<file path="src/rtl/bus_master.sv">
// rtl/bus_master.sv - two-phase valid/ready register bus initiator, one outstanding transaction
// Optional per-phase wait timeout enabled by defining BUS_MASTER_TIMEOUT_EN.
module bus_master #(
  parameter int ADDR_W         = 32,
  parameter int DATA_W         = 32,
  parameter int TIMEOUT_CYCLES = 16
) (
  input  logic              clk,
  input  logic              reset,
  input  logic              cmd_valid,
  output logic              cmd_ready,
  input  logic              cmd_write,
  input  logic [ADDR_W-1:0] cmd_addr,
  input  logic [DATA_W-1:0] cmd_wdata,
  output logic              rsp_valid,
  input  logic              rsp_ready,
  output logic [DATA_W-1:0] rsp_rdata,
  output logic              rsp_err,
  output logic              bus_valid,
  output logic              bus_read,
  output logic              bus_write,
  output logic [ADDR_W-1:0] bus_addr,
  output logic [DATA_W-1:0] bus_write_data,
  input  logic              bus_ready,
  input  logic [DATA_W-1:0] bus_read_data
);

  typedef enum logic [1:0] {S_IDLE, S_ADDR, S_DATA, S_RESP} state_t;

  if (TIMEOUT_CYCLES < 2 || TIMEOUT_CYCLES > 65535) begin : g_timeout_cycles_out_of_range
  end

  state_t              state_q, state_d;
  logic                cmd_ready_q, cmd_ready_d;
  logic                rsp_valid_q, rsp_valid_d;
  logic [DATA_W-1:0]   rsp_rdata_q, rsp_rdata_d;
  logic                bus_valid_q, bus_valid_d;
  logic                bus_read_q, bus_read_d;
  logic                bus_write_q, bus_write_d;
  logic [ADDR_W-1:0]   bus_addr_q, bus_addr_d;
  logic [DATA_W-1:0]   bus_write_data_q, bus_write_data_d;
  logic                handshake;

`ifdef BUS_MASTER_TIMEOUT_EN
  localparam logic [15:0] TIMEOUT_LAST = 16'(TIMEOUT_CYCLES - 1);
  logic                rsp_err_q, rsp_err_d;
  logic [15:0]         wait_cnt_q, wait_cnt_d;
  logic                timeout;
`endif

  always_comb begin
    state_d          = state_q;
    cmd_ready_d      = cmd_ready_q;
    rsp_valid_d      = rsp_valid_q;
    rsp_rdata_d      = rsp_rdata_q;
    bus_valid_d      = bus_valid_q;
    bus_read_d       = bus_read_q;
    bus_write_d      = bus_write_q;
    bus_addr_d       = bus_addr_q;
    bus_write_data_d = bus_write_data_q;
    handshake        = bus_valid_q && bus_ready;
`ifdef BUS_MASTER_TIMEOUT_EN
    rsp_err_d  = rsp_err_q;
    wait_cnt_d = wait_cnt_q;
    timeout    = 1'b0;
`endif

    case (state_q)
      S_IDLE: begin
        cmd_ready_d = 1'b1;
        if (cmd_valid && cmd_ready_q) begin
          cmd_ready_d      = 1'b0;
          bus_valid_d      = 1'b1;
          bus_read_d       = !cmd_write;
          bus_write_d      = cmd_write;
          bus_addr_d       = cmd_addr;
          bus_write_data_d = cmd_wdata;
          state_d          = S_ADDR;
        end
      end
      S_ADDR: begin
        if (handshake) begin
          state_d = S_DATA;
        end
`ifdef BUS_MASTER_TIMEOUT_EN
        else if (wait_cnt_q == TIMEOUT_LAST) begin
          timeout = 1'b1;
        end else begin
          wait_cnt_d = wait_cnt_q + 16'd1;
        end
`endif
      end
      S_DATA: begin
        if (handshake) begin
          rsp_rdata_d = bus_read_q ? bus_read_data : '0;
          bus_valid_d = 1'b0;
          bus_read_d  = 1'b0;
          bus_write_d = 1'b0;
          rsp_valid_d = 1'b1;
`ifdef BUS_MASTER_TIMEOUT_EN
          rsp_err_d   = 1'b0;
`endif
          state_d     = S_RESP;
        end
`ifdef BUS_MASTER_TIMEOUT_EN
        else if (wait_cnt_q == TIMEOUT_LAST) begin
          timeout = 1'b1;
        end else begin
          wait_cnt_d = wait_cnt_q + 16'd1;
        end
`endif
      end
      S_RESP: begin
        if (rsp_ready) begin
          rsp_valid_d = 1'b0;
          cmd_ready_d = 1'b1;
`ifdef BUS_MASTER_TIMEOUT_EN
          rsp_err_d   = 1'b0;
`endif
          state_d     = S_IDLE;
        end
      end
      default: state_d = S_IDLE;
    endcase

`ifdef BUS_MASTER_TIMEOUT_EN
    // Abort only reached when no handshake happened on this edge.
    if (timeout) begin
      bus_valid_d = 1'b0;
      bus_read_d  = 1'b0;
      bus_write_d = 1'b0;
      rsp_valid_d = 1'b1;
      rsp_err_d   = 1'b1;
      rsp_rdata_d = '0;
      state_d     = S_RESP;
    end
    if (state_d != state_q) begin
      wait_cnt_d = '0;
    end
`endif
  end

  always_ff @(posedge clk) begin
    if (reset) begin
      state_q          <= S_IDLE;
      cmd_ready_q      <= 1'b0;
      rsp_valid_q      <= 1'b0;
      rsp_rdata_q      <= '0;
      bus_valid_q      <= 1'b0;
      bus_read_q       <= 1'b0;
      bus_write_q      <= 1'b0;
      bus_addr_q       <= '0;
      bus_write_data_q <= '0;
`ifdef BUS_MASTER_TIMEOUT_EN
      rsp_err_q        <= 1'b0;
      wait_cnt_q       <= '0;
`endif
    end else begin
      state_q          <= state_d;
      cmd_ready_q      <= cmd_ready_d;
      rsp_valid_q      <= rsp_valid_d;
      rsp_rdata_q      <= rsp_rdata_d;
      bus_valid_q      <= bus_valid_d;
      bus_read_q       <= bus_read_d;
      bus_write_q      <= bus_write_d;
      bus_addr_q       <= bus_addr_d;
      bus_write_data_q <= bus_write_data_d;
`ifdef BUS_MASTER_TIMEOUT_EN
      rsp_err_q        <= rsp_err_d;
      wait_cnt_q       <= wait_cnt_d;
`endif
    end
  end

  assign cmd_ready      = cmd_ready_q;
  assign rsp_valid      = rsp_valid_q;
  assign rsp_rdata      = rsp_rdata_q;
  assign bus_valid      = bus_valid_q;
  assign bus_read       = bus_read_q;
  assign bus_write      = bus_write_q;
  assign bus_addr       = bus_addr_q;
  assign bus_write_data = bus_write_data_q;
`ifdef BUS_MASTER_TIMEOUT_EN
  assign rsp_err        = rsp_err_q;
`else
  assign rsp_err        = 1'b0;
`endif

endmodule

</file>
<file path="config.mk">
export PLATFORM = ihp-sg13g2
export DESIGN_NAME = bus_master
export DESIGN_NICKNAME = d
export VERILOG_FILES = /design/src/rtl/bus_master.sv
export SDC_FILE = /design/constraint.sdc
export NUM_CORES = 1
export LEC_CHECK = 0
export ABC_AREA = 1
export BUFFER_PORTS_ARGS = -buffer_cell sg13g2_buf_2
export CAP_MARGIN = 20
export CORE_MARGIN = 30
export CORE_UTILIZATION = 53
export DETAILED_ROUTE_END_ITERATION = 12
export GPL_TIMING_DRIVEN = 0
export PLACE_DENSITY = 0.88
export SLEW_MARGIN = 20
export SYNTH_ARGS = -nofsm -noshare
export SYNTH_HDL_FRONTEND = slang
export SYNTH_SLANG_ARGS = --single-unit
export TNS_END_PERCENT = 50
</file>
<file path="constraint.sdc">
create_clock -name clk -period 3.25 [get_ports clk]
set_input_delay 0.975 -clock clk [delete_from_list [all_inputs] [get_ports clk]]
set_output_delay 0.975 -clock clk [all_outputs]
set_load 0.03 [all_outputs]
</file>
==> out/qor.csv, run 1 <==
metric;value;unit
clock buffer depth;2;
Max Freq;497;MHz
Hold WS;306;ps
pre-CTS setup slack;900;ps
Fillers;657;
Ports;204;
Rel. slew slack;85.4;%
syn_area_per_cell;17.4;sq um
largest net degree at the start of global routing;17;
DR DRC count;0;
Worst-path clk slew;40;ps
cell count after synthesis;470;
cts repair resizes;0;
slew of the pin with the lowest slew margin;365;ps
First-pass DRT Iterations;4;
warnings from Yosys;1;
Worst setup EP type;flop;
synth unique cells;16;
Cell Pwr Density;308;nW/um^2
CTS sink count;103;
xor/xnor share of the synthesized area;0;%
DP HPWL;19500;um
Placed Cells;809;
critical path required time;3460;ps
DR WL Metal3;10200;um
Lkg Pwr;296;nW
H-tree depth;4;
# setup viols final;0;
postcts setup bufs;0;
Slew Limit Fails;0;
number of max-cap violations;0;
Detailed Route WL;22800;um
First DRT Iteration DRCs;224;
fraction of layout cells with a size suffix above 1;29.0;%
clock skew;2.30;ps
outcome;finished with violations;
RePlAce Congestion;0.593;
Hold Buf Count CTS;0;
Peak VDD IR;0.00487;V
Buf/Inv on CP;6;
compound-gate portion of the synthesized area;18.4;%
Metal2 WL;12300;um
Die Wd;184;um
CTS tree;done;
tap cells;0;
antenna violations before repair;0;
highest-delay cell along the critical path;buf_1;
Tot Pwr;3.52;mW
HP Class;reg -> reg;
Tcrit/Tclk final;61.9;%
Worst path max stage delay;250;ps
Seq cells post-synth;103;
WL per Instance;27.3;um
maximum fanout along the worst path;8;
post-synthesis sequential area ratio;61.8;%
Area Growth Syn to Fin;40.0;%
main combinational cell family by area after synthesis;compound AO/OA/AOI/OAI gates;
critical path type;in -> reg;
setup_tns;0;ps
vias in the first global route;4422;
WL Metal4;313;um
# nets final;930;
synthesized area;8160;sq um
FP Rows;32;
Crit path max-delay family;buffers and inverters;
GRT Util Overall;8.90;%
RSZ-0062 raised after global routing;no;
Clk Latency, worst-skew pair;330;ps
Final Worst Setup Slack;1240;ps
drt via density;5.12;
ANT nets after route;0;
Initial Util;54.5;%
gr ovfl total;0;
failing checks;max-fanout violations;
max-fanout violation count;1;
simple-gate share of the synthesized area;8.91;%
first-pass GRT wire length;33100;um
WP data arrival;2220;ps
Die ar.;33900;sq um
crit path launch type;primary input;
CORE AREA;15000;sq um
CTS Buf Count;17;
vias;4274;
Port Buf Inserts;202;
multiplexer share of the synthesized area;0;%
Final Hold Viols;0;
shortest period the worst path allows;2010;ps
final std cells w/o fill;835;
Die Y-Extent;184;um
Root Buffer;buf_4;
n_diodes;0;
Critical Path, Cell by Cell;buf_2, nand2_1, nor2_1, buf_2, buf_8, buf_1, buf_8, buf_1, o21ai_1, a21oi_1;
[cell usage after synthesis]
| library cell | n | area [sq um] |
|---|---|---|
| nand3_1 | 38 | 345 |
| nand2_1 | 46 | 334 |
| tielo | 1 | 7.26 |
| inv_1 | 72 | 392 |
| nor2_1 | 2 | 14.5 |
| a21oi_1 | 102 | 925 |
| nor3_2 | 1 | 16.3 |
| buf_8 | 11 | 259 |
| o21ai_1 | 64 | 581 |
| tiehi | 1 | 7.26 |
| nor3_1 | 1 | 9.07 |
| inv_4 | 1 | 10.9 |
| buf_2 | 10 | 90.7 |
| nor2b_1 | 1 | 9.07 |
| dfrbpq_1 | 103 | 5050 |
| buf_1 | 16 | 116 |
[cells by family (layout without fill, tap and decap cells)]
kind of cell / after synthesis / in the layout
buffers and inverters: 110 / 373
and+or+nand+nor: 89 / 89
DFF: 103 / 103
AOI/OAI and AO/OA: 166 / 166
other: 2 / 104
[placed cells by master, fill, tap and decap left out]
| cell type | instances |
|---|---|
| buf_2 | 212 |
| dfrbpq_1 | 103 |
| tiehi | 103 |
| a21oi_1 | 102 |
| inv_1 | 81 |
| o21ai_1 | 64 |
| buf_1 | 51 |
| nand2_1 | 46 |
| nand3_1 | 38 |
| buf_8 | 27 |
| nor2_1 | 2 |
| nor3_2 | 1 |
| inv_4 | 1 |
| nor2b_1 | 1 |
| nor3_1 | 1 |
| tielo | 1 |
| buf_4 | 1 |
[flip-flops by register name, indices dropped and copies added, names as in the netlist]
signal,cells
bus_addr,32
bus_read,1
bus_valid,1
bus_write,1
bus_write_data,32
cmd_ready,1
rsp_rdata,32
rsp_valid,1
state_q,2
[per-layer routing]
layer / track usage [%] / share of wire [%] / vias up
Metal1: - / - / 2242
Metal2: 22.5 / 54 / 1957
Metal3: 14.0 / 45 / 73
Metal4: 0 / 1.4 / 2
Metal5: 0 / 0.0044 / -
[power breakdown]
group / switching (mW) / total (mW) / internal [mW]
Combinational: 0.495 / 0.770 / 0.275
Clock: 0.300 / 0.680 / 0.380
Sequential: 0.0789 / 2.07 / 1.99
Total: 0.874 / 3.52 / 2.65
[layout make-up]
class	count	area [sq um]	area share (%)
sequential	103	5050	44.1
buffer	37	466	4.08
timing repair buffer	237	2090	18.3
clock buffer	17	392	3.43
inverter	73	403	3.52
tie	104	755	6.60
multi-input combinational	255	2230	19.5
clock inverter	9	49.0	0.429
[path summary, 6_finish.rpt]
kind	startpoint	end	slack [ps]	depth (start not counted)
min reg2reg	rsp_rdata[10]	rsp_rdata[10]	310	2
max reg2reg	state_q[0]	bus_addr[18]	1620	10
min	rsp_rdata[10]	rsp_rdata[10]	310	2
max	cmd_valid	bus_addr[18]	1240	10
[stage by stage]
step / area, sq um / util, %
after detailed placement: 11000 / 73.4
after CTS: 11400 / 76.3
after floorplan: 8900 / -
final: 11400 / 76.3
after global placement: 10700 / 71.7
after global routing: 11400 / 76.3
[worst min-delay path: stages, from the launching register on]
cell and delay, ps:
dfrbpq_1 180, nand2_1 40, a21oi_1 60
No activity file was read; power rests on OpenSTA's default activity.
==> run 2, diff against run 1 <==
Settings changed: CORE_UTILIZATION 53 to 44, PLACE_DENSITY 0.88 to 0.77.
Clock period 3.25 ns to 1.8 ns, I/O delays scaled along.
==> run 2 against run 1 <==
Net effect: routed wire length is 1.3% lower; die area is 14% higher; via count shrank 2.3%; power up 81%; sequential cell count is the same; critical endpoint is now bus_addr[8]; largest cell class unchanged; critical path depth unchanged; setup slack lost 1000 ps; clock skew up 3.6 ps; register-to-register slack worse by 1400 ps; combinational power increased by 79%; the run still ends with max-fanout violations unresolved.
==> out/qor.csv, run 2 (same netlist as run 1, synthesis figures left out) <==
metric;value;unit
setup_tns;0;ps
Die Y-Extent;196;um
postcts setup bufs;0;
DP HPWL;19200;um
number of max-cap violations;0;
max-fanout violation count;1;
critical path required time;2010;ps
First-pass DRT Iterations;4;
crit path launch type;flop;
vias in the first global route;4462;
Detailed Route WL;22500;um
n_diodes;0;
Clk Latency, worst-skew pair;340;ps
DR DRC count;0;
Levels on crit path;10;
clock buffer depth;2;
Ports;204;
Worst-path clk slew;40;ps
ANT nets after route;0;
Cell Pwr Density;558;nW/um^2
fraction of layout cells with a size suffix above 1;29.0;%
clock skew;5.92;ps
Initial Util;45.4;%
first-pass GRT wire length;33300;um
Max Freq;636;MHz
FP Rows;35;
# nets final;930;
Crit path max-delay family;buffers and inverters;
RePlAce Congestion;0.605;
CTS Buf Count;17;
cts repair resizes;0;
Switching Fraction;25.0;%
CTS sink count;103;
Area Growth Syn to Fin;40.0;%
WP data arrival;1780;ps
Switch Pwr;1.60;mW
Final Hold Viols;0;
WL per Instance;27.0;um
HP Class;reg -> reg;
P_int;4.78;mW
R2R setup slack;230;ps
outcome;finished with violations;
failing checks;max-fanout violations;
Comb power frac;21.7;%
RR Startpoint;state_q[0];
Lkg Pwr;474;nW
RSZ-0062 raised after global routing;no;
Slew Limit Fails;0;
CTS tree;done;
sequential share of power;58.5;%
end point of the critical path;bus_addr[8];
First DRT Iteration DRCs;238;
Die Wd;196;um
clock power share;19.7;%
number of cells on the worst reg-to-reg path;10;
Peak VDD IR;0.00621;V
Worst setup EP type;flop;
drt via density;5.00;
Hold Buf Count CTS;0;
commonest non-fill, non-tap cells in the layout;212 x buf_2, 103 x dfrbpq_1, 103 x tiehi, 102 x a21oi_1, 81 x inv_1;
highest-delay cell along the critical path;dfrbpq_1;
tap cells;0;
slew of the pin with the lowest slew margin;392;ps
Buf/Inv on CP;6;
crit path launch;state_q[0];
H-tree depth;4;
Tcrit/Tclk final;87.4;%
Worst path max stage delay;240;ps
largest net degree at the start of global routing;17;
GRT Util Overall;7.79;%
# setup viols final;0;
Core Util, Final;63.6;%
Port Buf Inserts;202;
commonest non-fill, non-tap cell in the layout;buf_2;
Rel. slew slack;84.3;%
Root Buffer;buf_4;
RR Endpoint;bus_addr[8];
maximum fanout along the worst path;8;
antenna violations before repair;0;
Die ar.;38500;sq um
critical path type;reg -> reg;
shortest period the worst path allows;1570;ps
gr ovfl total;0;
CORE AREA;18000;sq um
vias;4176;
Hold WS;303;ps
Critical Path, Cell by Cell;inv_1, nand2_1, nor2_1, buf_2, buf_8, buf_1, buf_8, buf_1, o21ai_1, a21oi_1;
==> run 2: cell counts in the layout (fill, tap and decap cells not counted) <==
No cell type changed its count.
==> run 2: cell type report <==
class                           instances  area [sq um]
Inverter                               73           403
Tie cell                              104           755
Multi-Input combinational cell        255          2230
Clock buffer                           17           392
Buffer                                 37           466
Fill cell                             929          6540
Sequential cell                       103          5050
Timing Repair Buffer                  237          2090
Clock inverter                          9          49.0
==> run 2: routing by layer <==
layer / up-vias / global-route usage, % / wire length [um]
Metal5: - / 0 / 0
Metal1: 2241 / - / -
Metal3: 67 / 12.7 / 10400
Metal2: 1868 / 19.1 / 11800
Metal4: 0 / 0 / 345
==> run 2: worst min path at each step <==
stage                        from  slack [ps]  depth (start not counted)       endpoint
floorplan              state_q[1]         340                          2     state_q[1]
global placement    rsp_rdata[11]         290                          2  rsp_rdata[11]
detailed placement   rsp_rdata[6]         290                          2   rsp_rdata[6]
CTS                  rsp_rdata[6]         310                          2   rsp_rdata[6]
global route         rsp_rdata[3]         320                          2   rsp_rdata[3]
finish               rsp_rdata[6]         300                          2   rsp_rdata[6]
==> run 2: worst register-to-register path, stage by stage (launching register included) <==
cell and delay, ps:
dfrbpq_1 240, inv_1 70, nand2_1 110, nor2_1 80, buf_2 130, buf_8 90, buf_1 230, buf_8 150
buf_1 180, o21ai_1 90, a21oi_1 80
==> run 2: stage by stage <==
step                worst slack (ps)  cell area, sq um  std cells  power (mW)
floorplan                        510              8900        572        4.56
global placement                 303             10700        774        5.06
detailed placement             -59.1             11000        809        5.16
CTS                              187             11400        835        6.42
global route                    31.1             11400        835        6.63
finish                           227             11400        835        6.37
==> run 2: power by group through the flow <==
stage | combinational, mW | clock [mW] | sequential (mW)
after floorplan | 0.503 | 0 | 4.05
after global placement | 1.31 | 0 | 3.75
after detailed placement | 1.39 | 0 | 3.77
after CTS | 1.40 | 1.30 | 3.73
after global routing | 1.51 | 1.37 | 3.75
final | 1.38 | 1.26 | 3.73
==> run 3, diff against run 2 <==
Settings changed: PLACE_DENSITY 0.77 to not set, PLACE_DENSITY_LB_ADDON set to 0.3.
==> run 3 against run 2 <==
Net effect: the run still ends with max-fanout violations unresolved; register-to-register slack got worse by 30 ps; cell area unchanged; sequential cell count unchanged; utilization unchanged.
==> out/qor.csv, run 3 (same netlist as run 1, synthesis figures left out) <==
metric;value;unit
antenna violations before repair;0;
First-pass DRT Iterations;5;
Rel. slew slack;85.8;%
WP data arrival;1810;ps
# setup viols final;0;
vias;4201;
RePlAce Congestion;0.596;
critical path type;reg -> reg;
slew of the pin with the lowest slew margin;357;ps
n_diodes;0;
Slew Limit Fails;0;
CTS sink count;103;
Initial Util;45.4;%
WL per Instance;26.9;um
fraction of layout cells with a size suffix above 1;29.0;%
Hold Buf Count CTS;0;
Area Growth Syn to Fin;40.0;%
Die ar.;38500;sq um
footprint of the multi-input gates;2230;sq um
commonest non-fill, non-tap cell in the layout;buf_2;
clock skew;5.42;ps
number of max-cap violations;0;
crit path launch type;flop;
First DRT Iteration DRCs;202;
Ports;204;
Metal2 WL;11700;um
vias in the first global route;4390;
Tcrit/Tclk final;89.1;%
Register Area;5050;sq um
DR WL Metal3;10100;um
Hold WS;306;ps
Tot Pwr;6.36;mW
Clk Latency, worst-skew pair;340;ps
HP Class;reg -> reg;
Die Wd;196;um
Peak VDD IR;0.0102;V
# nets final;930;
Worst setup EP type;flop;
WL Metal4;629;um
outcome;finished with violations;
CTS Buf Count;17;
postcts setup bufs;0;
cts repair resizes;0;
ANT nets after route;0;
FP Rows;35;
Fillers;968;
DP HPWL;19100;um
clock buffer depth;2;
first-pass GRT wire length;32700;um
Max Freq;624;MHz
GRT Util Overall;7.72;%
Final Hold Viols;0;
commonest non-fill, non-tap cells in the layout;212 x buf_2, 103 x dfrbpq_1, 103 x tiehi, 102 x a21oi_1, 81 x inv_1;
Die Y-Extent;196;um
CORE AREA;18000;sq um
critical path required time;2010;ps
Root Buffer;buf_4;
Cell Pwr Density;557;nW/um^2
H-tree depth;4;
DR DRC count;0;
maximum fanout along the worst path;8;
gr ovfl total;0;
CTS tree;done;
Port Buf Inserts;202;
largest net degree at the start of global routing;17;
Core Util, Final;63.6;%
shortest period the worst path allows;1600;ps
Detailed Route WL;22500;um
Worst-path clk slew;40;ps
failing checks;max-fanout violations;
tap cells;0;
Lkg Pwr;466;nW
max-fanout violation count;1;
RSZ-0062 raised after global routing;no;
drt via density;5.03;
[run 3: cell counts in the layout (fill, tap and decap cells not counted)]
No cell type changed its count.
[run 3: final cells by class]
class                      instances  share of cell area (%)
buffer                            37                    4.08
clock buffer                      17                    3.43
clock inverter                     9                   0.429
inverter                          73                    3.52
multi-input combinational        255                    19.5
sequential                       103                    44.1
tie                              104                    6.60
timing repair buffer             237                    18.3
[run 3: worst paths after layout]
check | to | cells past startpoint | from | slack (ps)
max | bus_addr[24] | 10 | state_q[1] | 200
min | rsp_rdata[2] | 2 | rsp_rdata[2] | 310
max reg2reg | bus_addr[24] | 10 | state_q[1] | 200
min reg2reg | rsp_rdata[2] | 2 | rsp_rdata[2] | 310
[run 3: metal layers]
metal   GRT usage [%]  part of all wire [%]
Metal5              0                     0
Metal4         0.0795                   2.8
Metal3           12.4                    45
Metal2           19.1                    52
[run 3: critical path, cell delays in order, from the launching register on]
cell and delay [ps]:
dfrbpq_1 210, inv_1 90, nand2_1 100, nor2_1 80, buf_2 150, buf_8 100
buf_1 250, buf_8 150, buf_1 180, o21ai_1 90, a21oi_1 80
[run 3: through the flow]
stage	cells	TNS, ps	cell area [sq um]	setup slack, ps
2_1_floorplan	572	0	8900	510
3_3_place_gp	774	0	10700	315
3_5_place_dp	809	-2060	11000	-78.7
4_1_cts	835	0	11400	190
5_1_grt	835	0	11400	54.7
6_report	835	0	11400	196
[run 3: power breakdown]
part           internal, mW  total (mW)  switching (mW)
clock                 0.686        1.26           0.569
sequential             3.59        3.73           0.133
combinational         0.497        1.38           0.881
total                  4.78        6.36            1.58
